[src/rtl/hit_monit_pkg.sv]
// rtl/hit_monit_pkg.sv - shared types, constants and helpers for the hit monitor
package hit_monit_pkg;

    // Per-channel pulse-width FSM states
    typedef enum logic [1:0] {
        WST_IDLE = 2'd0,
        WST_MEAS = 2'd1,
        WST_LONG = 2'd2
    } wst_t;

    // Default legal pulse-width window, in clk_in cycles
    localparam int HIT_WIN_MIN = 4;
    localparam int HIT_WIN_MAX = 12;

    // Number of bits needed to index n items
    function automatic int clog2(input int n);
        int r;
        r = 0;
        while ((1 << r) < n) begin
            r = r + 1;
        end
        return r;
    endfunction

endpackage

[src/rtl/hit_monit_array_if.sv]
// rtl/hit_monit_array_if.sv - control, hit and readout bundle of the hit monitor
interface hit_monit_array_if #(
    parameter int N_CH   = 13,
    parameter int SEL_W  = 4,
    parameter int CNT_W  = 32,
    parameter int WCNT_W = 5,
    parameter int ERR_W  = 8
);
    logic [N_CH-1:0]   hit_syn_in;
    logic [WCNT_W-1:0] win_min_in;
    logic [WCNT_W-1:0] win_max_in;
    logic              clr_in;
    logic              rd_in;
    logic              sel_mode_in;
    logic [SEL_W-1:0]  fix_sel_in;
    logic [SEL_W-1:0]  monit_sel_out;
    logic [CNT_W-1:0]  hit_cnt_out;
    logic [ERR_W-1:0]  err_short_cnt_out;
    logic [ERR_W-1:0]  err_long_cnt_out;
    logic              snap_valid_out;

    modport master (
        output hit_syn_in, win_min_in, win_max_in, clr_in, rd_in, sel_mode_in, fix_sel_in,
        input  monit_sel_out, hit_cnt_out, err_short_cnt_out, err_long_cnt_out, snap_valid_out
    );

    modport slave (
        input  hit_syn_in, win_min_in, win_max_in, clr_in, rd_in, sel_mode_in, fix_sel_in,
        output monit_sel_out, hit_cnt_out, err_short_cnt_out, err_long_cnt_out, snap_valid_out
    );
endinterface

[src/rtl/hit_width_chk.sv]
// rtl/hit_width_chk.sv - one channel: edge detect, width FSM, hit and error counters
module hit_width_chk
    import hit_monit_pkg::*;
#(
    parameter int CNT_W    = 32,
    parameter int WCNT_W   = 5,
    parameter int ERR_W    = 8,
    parameter int SAT_MODE = 0
) (
    input  logic              clk_in,
    input  logic              rst_in,
    input  logic              hit_in,
    input  logic              clr_in,
    input  logic [WCNT_W-1:0] win_min_in,
    input  logic [WCNT_W-1:0] win_max_in,
    output logic [CNT_W-1:0]  hit_cnt_out,
    output logic [ERR_W-1:0]  err_short_cnt_out,
    output logic [ERR_W-1:0]  err_long_cnt_out
);
    localparam logic [WCNT_W-1:0] W_ONE   = WCNT_W'(1);
    localparam logic [WCNT_W:0]   W1_ONE  = (WCNT_W + 1)'(1);
    localparam logic [CNT_W-1:0]  C_ONE   = CNT_W'(1);
    localparam logic [ERR_W-1:0]  E_ONE   = ERR_W'(1);

    // armed stays low for the first cycle after reset so a line already high is not a rise
    logic              armed;
    logic              prev;
    wst_t              state;
    logic [WCNT_W-1:0] w;
    logic              rise;
    logic              chk_en;
    logic [WCNT_W-1:0] w_inc;
    logic              short_err;
    logic              long_err;

    // Rise detection, saturating width increment and error decisions
    always_comb begin
        rise      = hit_in & ~prev & armed;
        chk_en    = (win_max_in != '0) && (win_min_in <= win_max_in);
        w_inc     = (w == '1) ? w : w + W_ONE;
        long_err  = chk_en && (state == WST_MEAS) && hit_in &&
                    ({1'b0, w_inc} == ({1'b0, win_max_in} + W1_ONE));
        short_err = chk_en && (state == WST_MEAS) && !hit_in && (w < win_min_in);
    end

    // Edge register and the three counters; clear wins over same-cycle events
    always_ff @(posedge clk_in or posedge rst_in) begin
        if (rst_in) begin
            armed             <= 1'b0;
            prev              <= 1'b0;
            hit_cnt_out       <= '0;
            err_short_cnt_out <= '0;
            err_long_cnt_out  <= '0;
        end else begin
            armed <= 1'b1;
            prev  <= hit_in;
            if (clr_in) begin
                hit_cnt_out       <= '0;
                err_short_cnt_out <= '0;
                err_long_cnt_out  <= '0;
            end else begin
                if (rise && !((SAT_MODE != 0) && (hit_cnt_out == '1))) begin
                    hit_cnt_out <= hit_cnt_out + C_ONE;
                end
                if (short_err && (err_short_cnt_out != '1)) begin
                    err_short_cnt_out <= err_short_cnt_out + E_ONE;
                end
                if (long_err && (err_long_cnt_out != '1)) begin
                    err_long_cnt_out <= err_long_cnt_out + E_ONE;
                end
            end
        end
    end

    // Pulse-width FSM: measure from the rise, stop counting once the pulse is too long
    always_ff @(posedge clk_in or posedge rst_in) begin
        if (rst_in) begin
            state <= WST_IDLE;
            w     <= '0;
        end else if (clr_in) begin
            state <= WST_IDLE;
            w     <= '0;
        end else begin
            case (state)
                WST_IDLE: begin
                    if (rise) begin
                        w     <= W_ONE;
                        state <= WST_MEAS;
                    end
                end
                WST_MEAS: begin
                    if (hit_in) begin
                        w <= w_inc;
                        if (long_err) begin
                            state <= WST_LONG;
                        end
                    end else begin
                        state <= WST_IDLE;
                    end
                end
                WST_LONG: begin
                    if (!hit_in) begin
                        state <= WST_IDLE;
                    end
                end
                default: state <= WST_IDLE;
            endcase
        end
    end
endmodule

[src/rtl/hit_monit_array.sv]
// rtl/hit_monit_array.sv - N-channel hit monitor with pointer and snapshot readout
module hit_monit_array
    import hit_monit_pkg::*;
#(
    parameter int N_CH     = 13,
    parameter int SEL_W    = clog2(N_CH),
    parameter int CNT_W    = 32,
    parameter int WCNT_W   = 5,
    parameter int ERR_W    = 8,
    parameter int SAT_MODE = 0
) (
    input  logic            clk_in,
    input  logic            rst_in,
    hit_monit_array_if.slave bus
);
    localparam logic [SEL_W-1:0] LAST_CH = SEL_W'(N_CH - 1);
    localparam logic [SEL_W-1:0] S_ONE   = SEL_W'(1);

    logic [CNT_W-1:0] hit_cnt   [N_CH];
    logic [ERR_W-1:0] short_cnt [N_CH];
    logic [ERR_W-1:0] long_cnt  [N_CH];

    logic [SEL_W-1:0] ptr;
    logic [SEL_W-1:0] ptr_next;
    logic             rd_prev;
    logic             rd_rise;
    logic             rd_fall;

    for (genvar g = 0; g < N_CH; g++) begin : g_ch
        hit_width_chk #(
            .CNT_W   (CNT_W),
            .WCNT_W  (WCNT_W),
            .ERR_W   (ERR_W),
            .SAT_MODE(SAT_MODE)
        ) u_chk (
            .clk_in           (clk_in),
            .rst_in           (rst_in),
            .hit_in           (bus.hit_syn_in[g]),
            .clr_in           (bus.clr_in),
            .win_min_in       (bus.win_min_in),
            .win_max_in       (bus.win_max_in),
            .hit_cnt_out      (hit_cnt[g]),
            .err_short_cnt_out(short_cnt[g]),
            .err_long_cnt_out (long_cnt[g])
        );
    end

    // rd edges and next pointer: fixed select tracks fix_sel, auto rotates on rd fall
    always_comb begin
        rd_rise  = bus.rd_in & ~rd_prev;
        rd_fall  = ~bus.rd_in & rd_prev;
        ptr_next = ptr;
        if (bus.sel_mode_in) begin
            ptr_next = (32'(bus.fix_sel_in) < 32'(N_CH)) ? bus.fix_sel_in : '0;
        end else if (rd_fall) begin
            ptr_next = (ptr == LAST_CH) ? '0 : ptr + S_ONE;
        end
    end

    // Pointer, rd history and the snapshot registers taken on rd rise
    always_ff @(posedge clk_in or posedge rst_in) begin
        if (rst_in) begin
            ptr                   <= '0;
            rd_prev               <= 1'b0;
            bus.hit_cnt_out       <= '0;
            bus.err_short_cnt_out <= '0;
            bus.err_long_cnt_out  <= '0;
            bus.snap_valid_out    <= 1'b0;
        end else begin
            ptr                <= ptr_next;
            rd_prev            <= bus.rd_in;
            bus.snap_valid_out <= rd_rise;
            if (rd_rise) begin
                bus.hit_cnt_out       <= hit_cnt[ptr];
                bus.err_short_cnt_out <= short_cnt[ptr];
                bus.err_long_cnt_out  <= long_cnt[ptr];
            end
        end
    end

    assign bus.monit_sel_out = ptr;
endmodule

[src/flat_wrapper.sv]
// flat-port wrapper written by rule: the top's interface ports become plain ports
module hit_monit_array_flat import hit_monit_pkg::*;
#(
    parameter int N_CH     = 13,
    parameter int SEL_W    = clog2(N_CH),
    parameter int CNT_W    = 32,
    parameter int WCNT_W   = 5,
    parameter int ERR_W    = 8,
    parameter int SAT_MODE = 0
)
  (clk_in, rst_in, bus_hit_syn_in, bus_win_min_in, bus_win_max_in, bus_clr_in, bus_rd_in, bus_sel_mode_in, bus_fix_sel_in, bus_monit_sel_out, bus_hit_cnt_out, bus_err_short_cnt_out, bus_err_long_cnt_out, bus_snap_valid_out);
  hit_monit_array_if #(.N_CH(N_CH), .SEL_W(SEL_W), .CNT_W(CNT_W), .WCNT_W(WCNT_W), .ERR_W(ERR_W)) bus_i ();
  input  logic clk_in;
  input  logic rst_in;
  input wire logic [$bits(bus_i.hit_syn_in)-1:0] bus_hit_syn_in;
  input wire logic [$bits(bus_i.win_min_in)-1:0] bus_win_min_in;
  input wire logic [$bits(bus_i.win_max_in)-1:0] bus_win_max_in;
  input wire logic [$bits(bus_i.clr_in)-1:0] bus_clr_in;
  input wire logic [$bits(bus_i.rd_in)-1:0] bus_rd_in;
  input wire logic [$bits(bus_i.sel_mode_in)-1:0] bus_sel_mode_in;
  input wire logic [$bits(bus_i.fix_sel_in)-1:0] bus_fix_sel_in;
  output wire logic [$bits(bus_i.monit_sel_out)-1:0] bus_monit_sel_out;
  output wire logic [$bits(bus_i.hit_cnt_out)-1:0] bus_hit_cnt_out;
  output wire logic [$bits(bus_i.err_short_cnt_out)-1:0] bus_err_short_cnt_out;
  output wire logic [$bits(bus_i.err_long_cnt_out)-1:0] bus_err_long_cnt_out;
  output wire logic [$bits(bus_i.snap_valid_out)-1:0] bus_snap_valid_out;
  assign bus_i.hit_syn_in = bus_hit_syn_in;
  assign bus_i.win_min_in = bus_win_min_in;
  assign bus_i.win_max_in = bus_win_max_in;
  assign bus_i.clr_in = bus_clr_in;
  assign bus_i.rd_in = bus_rd_in;
  assign bus_i.sel_mode_in = bus_sel_mode_in;
  assign bus_i.fix_sel_in = bus_fix_sel_in;
  assign bus_monit_sel_out = bus_i.monit_sel_out;
  assign bus_hit_cnt_out = bus_i.hit_cnt_out;
  assign bus_err_short_cnt_out = bus_i.err_short_cnt_out;
  assign bus_err_long_cnt_out = bus_i.err_long_cnt_out;
  assign bus_snap_valid_out = bus_i.snap_valid_out;
  hit_monit_array #(.N_CH(N_CH), .SEL_W(SEL_W), .CNT_W(CNT_W), .WCNT_W(WCNT_W), .ERR_W(ERR_W), .SAT_MODE(SAT_MODE)) u_core (.clk_in(clk_in), .rst_in(rst_in), .bus(bus_i));
endmodule
[config.mk]
export PLATFORM = asap7
export DESIGN_NAME = hit_monit_array_flat
export DESIGN_NICKNAME = d
export VERILOG_FILES = /design/src/rtl/hit_monit_pkg.sv /design/src/rtl/hit_monit_array_if.sv /design/src/rtl/hit_width_chk.sv /design/src/rtl/hit_monit_array.sv /design/src/flat_wrapper.sv
export SDC_FILE = /design/constraint.sdc
export NUM_CORES = 2
export LEC_CHECK = 0
export BUFFER_PORTS_ARGS = -buffer_cell BUFx2_ASAP7_75t_R
export CORE_UTILIZATION = 40
export CORNER = WC
export DETAILED_ROUTE_END_ITERATION = 12
export SYNTH_ARGS = -nofsm -noshare
export SYNTH_HDL_FRONTEND = slang
export SYNTH_HIERARCHICAL = 1
export SYNTH_MINIMUM_KEEP_SIZE = 0
export SYNTH_SLANG_ARGS = --single-unit
[constraint.sdc]
# times in ps, capacitances in fF
create_clock -name clk_in -period 620 [get_ports clk_in]
set_input_delay 31 -clock clk_in [delete_from_list [all_inputs] [get_ports clk_in]]
set_output_delay 31 -clock clk_in [all_outputs]
set_load 0.5 [all_outputs]
==> results.txt <==
The number of different library cells in the post-synthesis netlist is 42. The signal on the critical path passes through OR3x1, OR4x1, OR5x1, OR3x1, OR5x1, XNOR2x1, AND2x2. The most frequent standard cell in the layout excluding fill and tap cells is INVx1. The combinational share of power is 22.0%. The design draws 2.429 mW. Static timing analysis puts the maximum clock frequency at 1676 MHz. The M4 wirelength from detailed routing is 1.828 mm. The area growth from synthesis to layout is 10.34%. The cell depth of the worst min-delay path is 4. In this run, the number of DRC markers left after iteration 0 of detailed routing was 1655.

The placeable core region is 1973 um2. After synthesis, the largest family of logic cells by area is simple AND/OR/NAND/NOR gates. The hold violation total from the final report is 0. The clock tree synthesis step divided the H-tree into 2 levels.

STA classifies the critical path endpoint as a flop. The worst register-to-register path ends at u_core/g_ch[4].u_chk/hit_cnt_out[31]. The area enclosed by the die boundary is 2171 um2.

The number of buffers created by CTS came out at 49. The via-per-instance ratio is 7.917. The clock sink count is 795. The maximum root-to-sink buffer count came out at 3. Leaving out fill and tap cells, the most frequent cells in the layout are 993 x INVx1, 808 x TIEHIx1, 795 x DFFASRHQNx1. The category of the critical setup timing path is flop to flop. The wire length of the first global-routing pass came out at 29.24 mm.

The starting utilization of the core area came out at 40.33%. The number of cells on the worst reg-to-reg path is 7. The register area share after synthesis is 37.88%. The number of filler cells placed in the layout came out at 10.02k. With fillers left out, the area of the finished cells amounts to 877.9 um2. The final routed wire length divided by cell count is 2.639 um. The share of synthesized cell area in and, or, nand and nor gates is 25.95%. Setup repair after global routing left no endpoint under its margin. Broken down by cell family, the worst path's largest delay share belongs to simple AND/OR/NAND/NOR gates. The power per unit of standard cell area came out at 2767 nW/um2.

The overall track demand over capacity in global routing is 10.56%. The adder-cell area share of the yosys netlist is 0.2144%. The number of rows created at floorplan is 164. After clock tree synthesis, the setup repair step added 0 buffers.

The number of cells on the critical path came out at 7. Dividing the final minimum period by the clock period gives 96.25%. The final core utilization is 44.50%. The number of pins exceeding their max-slew limit in the final report came to 0. The detailed router put a total of 7.887 mm of wire on M2. The total vias in the final route is 59.26k.

The ratio of cells with drive above 1 in the final layout is 28.12%. In this run the tightest slew margin relative to its limit is 11.19%. The largest fanout of any net on the critical path is 5. The via count of the first global-routing pass was 50.66k. The net switching component of the power is 799.4 uW. Across the VDD grid, the largest voltage drop is 2.828 mV. The number of top-level design ports is 85. The path class of the lowest-slack min-delay path is input port to flop.

Routability-driven placement finished with a final weighted congestion of 0.6010. The largest individual stage delay along the critical path comes from the cell OR5x1. In this run the clock root is driven by a BUFx16f. The worst setup slack for register-to-register paths came out at 23 ps. In this run the most critical hold path is launched from bus_hit_syn_in[2]. During synthesis, Yosys emitted a total of 46 warnings.

After Yosys synthesis, XOR and XNOR cells account for 6.034% of the synthesized area. The largest net degree at the start of global routing is 97. In this run the vertical extent of the chip is 46.60 um. The critical path buffer and inverter count came out at 0. The setup total negative slack came out at 0 ps.

The startpoint identified for the worst register-to-register timing path is u_core/g_ch[4].u_chk/hit_cnt_out[3]. The synthesized design contains 795 register bits. The post-synthesis average cell area came out at 0.1301 um2. The detailed-router iteration count before antenna repair came out at 4. The minimum period implied by the final worst setup slack came out at 596.8 ps. TritonCTS built the clock tree. Synthesis produced a netlist whose cell count is 6117. The latest clock arrival within the worst-skew pair is 132 ps.

At the end of the flow, the number of nets in the layout was 7066. The type of origin of the critical path is a flop. The clock network is responsible for 47.9% of the overall power. The required time at the worst-slack endpoint came out at 713 ps. The run finished with clean final reports.

The clock arrives with 14.07 ps of skew. The post-synthesis cell area came out at 795.6 um2. The switching share of power is 32.91%. The detail route stage leaves a number of antenna-violating nets equal to 0. The standard cell area after detailed placement is 846.4 um2. The detailed-route wire length came out at 19.75 mm.

The detailed-placement wirelength estimate is 14.75 mm. The final number of setup-violating endpoints is 0. The sum of overflow across all layers after global routing is 0. The internal power contribution came out at 1.620 mW. The register share of total power is 30.1%. Data arrives at the worst endpoint at 689 ps.

The antenna cell count is 0. In the routed design, unresolved DRC markers number 0. The critical path's largest stage delay came out at 101 ps.

In the detailed route, the total length drawn on M3 is 9.711 mm. The synthesized netlist devotes 21.17% of its cell area to compound gates. The total of max-cap violations is 0. The worst-margin pin slew is 284.2 ps.

The leakage power summed over all cells is 9631 nW. The path with the worst hold slack has its endpoint at u_core/g_ch[2].u_chk/prev. The horizontal extent of the die is 46.60 um.

The clock transition at the registers of the reported paths is 25 ps. Input and output buffers added on the ports amount to 84.
worst max path at each step:
| stage | start | endpoint | slack [ps] |
|---|---|---|---|
| 2_1_floorplan | u_core/g_ch[9].u_chk/hit_cnt_out[1] | u_core/g_ch[9].u_chk/hit_cnt_out[30] | 38 |
| 3_3_place_gp | u_core/g_ch[9].u_chk/hit_cnt_out[0] | u_core/g_ch[9].u_chk/hit_cnt_out[26] | 39 |
| 3_5_place_dp | u_core/g_ch[9].u_chk/hit_cnt_out[0] | u_core/g_ch[9].u_chk/hit_cnt_out[26] | 38 |
| 4_1_cts | u_core/g_ch[4].u_chk/hit_cnt_out[4] | u_core/g_ch[4].u_chk/hit_cnt_out[31] | 26 |
| 5_1_grt | u_core/g_ch[4].u_chk/hit_cnt_out[3] | u_core/g_ch[4].u_chk/hit_cnt_out[31] | 15 |
| 6_report | u_core/g_ch[4].u_chk/hit_cnt_out[3] | u_core/g_ch[4].u_chk/hit_cnt_out[31] | 23 |
flip-flops by register name (all words and copies together), names as in the netlist:
name,flops
u_core/g_ch.u_chk/w,65
u_core/g_ch.u_chk/prev,13
u_core/bus.monit_sel_out,4
u_core/g_ch.u_chk/hit_cnt_out,416
u_core/rd_prev,1
u_core/bus.snap_valid_out,1
u_core/g_ch.u_chk/state,26
u_core/bus.err_long_cnt_out,8
u_core/g_ch.u_chk/armed,13
u_core/g_ch.u_chk/err_short_cnt_out,104
u_core/bus.err_short_cnt_out,8
u_core/g_ch.u_chk/err_long_cnt_out,104
u_core/bus.hit_cnt_out,32
area by class of cell:
class                   count  area [um2]  area share, %
clock inverters            24       2.989         0.3405
flip-flops and latches    795       301.4          34.33
inverters                1025       45.64          5.198
clock buffers              67       23.93          2.725
multi-input cells        3964       424.6          48.36
tie cells                 808       35.34          4.026
repair buffers            391       32.06          3.652
well taps                 411       11.98          1.365
timing repair:
action	CTS	global route
endpoints found under the hold margin	77	0
hold buffers	62	0
resized for setup	0	0
cell families after synthesis:
| family | count (synthesis) |
|---|---|
| buffers and inverters | 1344 |
| DFF | 795 |
| AOI/OAI and AO/OA | 1431 |
| adders and majority gates | 13 |
| and+or+nand+nor | 2223 |
| xor gates and xnor gates | 297 |
| other | 14 |
worst reg2reg max path: stages (launching register included):
cell and delay [ps]:
DFFASRHQNx1 97, OR3x1 62, OR4x1 79, OR5x1 102, OR3x1 75, OR5x1 91, XNOR2x1 22, AND2x2 31
layer usage:
metal,vias to the layer above,global-route usage [%],share of wire [%]
M5,2,1.272,1.6
M4,173,2.105,9.3
M2,33850,26.67,40
M1,21840,-,-
M7,-,0.05092,0.051
M6,2,0,0
M3,3398,21.45,49
power groups by stage:
stage	clock network [mW]	registers (mW)	logic, mW
6_report	1.16	0.730	0.535
5_1_grt	1.21	0.731	0.561
4_1_cts	1.17	0.730	0.532
3_5_place_dp	0	0.746	0.524
3_3_place_gp	0	0.746	0.523
2_1_floorplan	0	0.739	0.402
cell usage after synthesis:
cell type    count  area [um2]
BUFx4f           8      0.9331
OR4x1          198       20.21
AOI21x1         51       5.949
MAJx2           13       1.706
XNOR2x1         26       4.549
AO211x2         13       3.033
AO32x1           1      0.1166
NOR2x1          80       6.998
NAND2x1        253       22.13
INVx1         1023       44.75
AOI221x1        14       2.858
INVx2            2      0.1166
OAI22x1         53       7.727
OA21x2         150       15.31
OAI21x1        300       34.99
BUFx5            3      0.3499
DFFASRHQNx1    795       301.4
AO22x1          76       9.973
AOI211x1        14       2.449
BUFx3           14       1.225
BUFx6f           4      0.5832
AND5x1          26       3.033
OA211x2        261       30.44
TIEHIx1         14      0.6124
OR3x1          406       35.52
AND2x2         393       34.38
BUFx2          290       21.14
AND3x2           2      0.2041
AO21x1         359       31.41
AO221x2         19       3.047
AND4x1          40       4.082
AO221x1         29       4.228
XOR2x2          14       2.245
AO31x2          26       6.065
AND3x1         402       35.17
OA31x2          13       2.843
OA222x2         13       2.274
OR2x2          262       22.92
OA22x2          39       5.686
OR5x1           92       10.73
XNOR2x2        257       41.22
NOR3x1          69       11.07
metrics by stage:
step                setup WS [ps]  std cells  hold slack [ps]
global route                15.20       7485            4.034
global placement            39.08       7332            52.56
CTS                         25.99       7485           0.2244
finish                      23.24       7485            8.913
floorplan                   37.84       6911            12.14
detailed placement          37.78       7332            53.17
(Power assumes the default switching activity.)
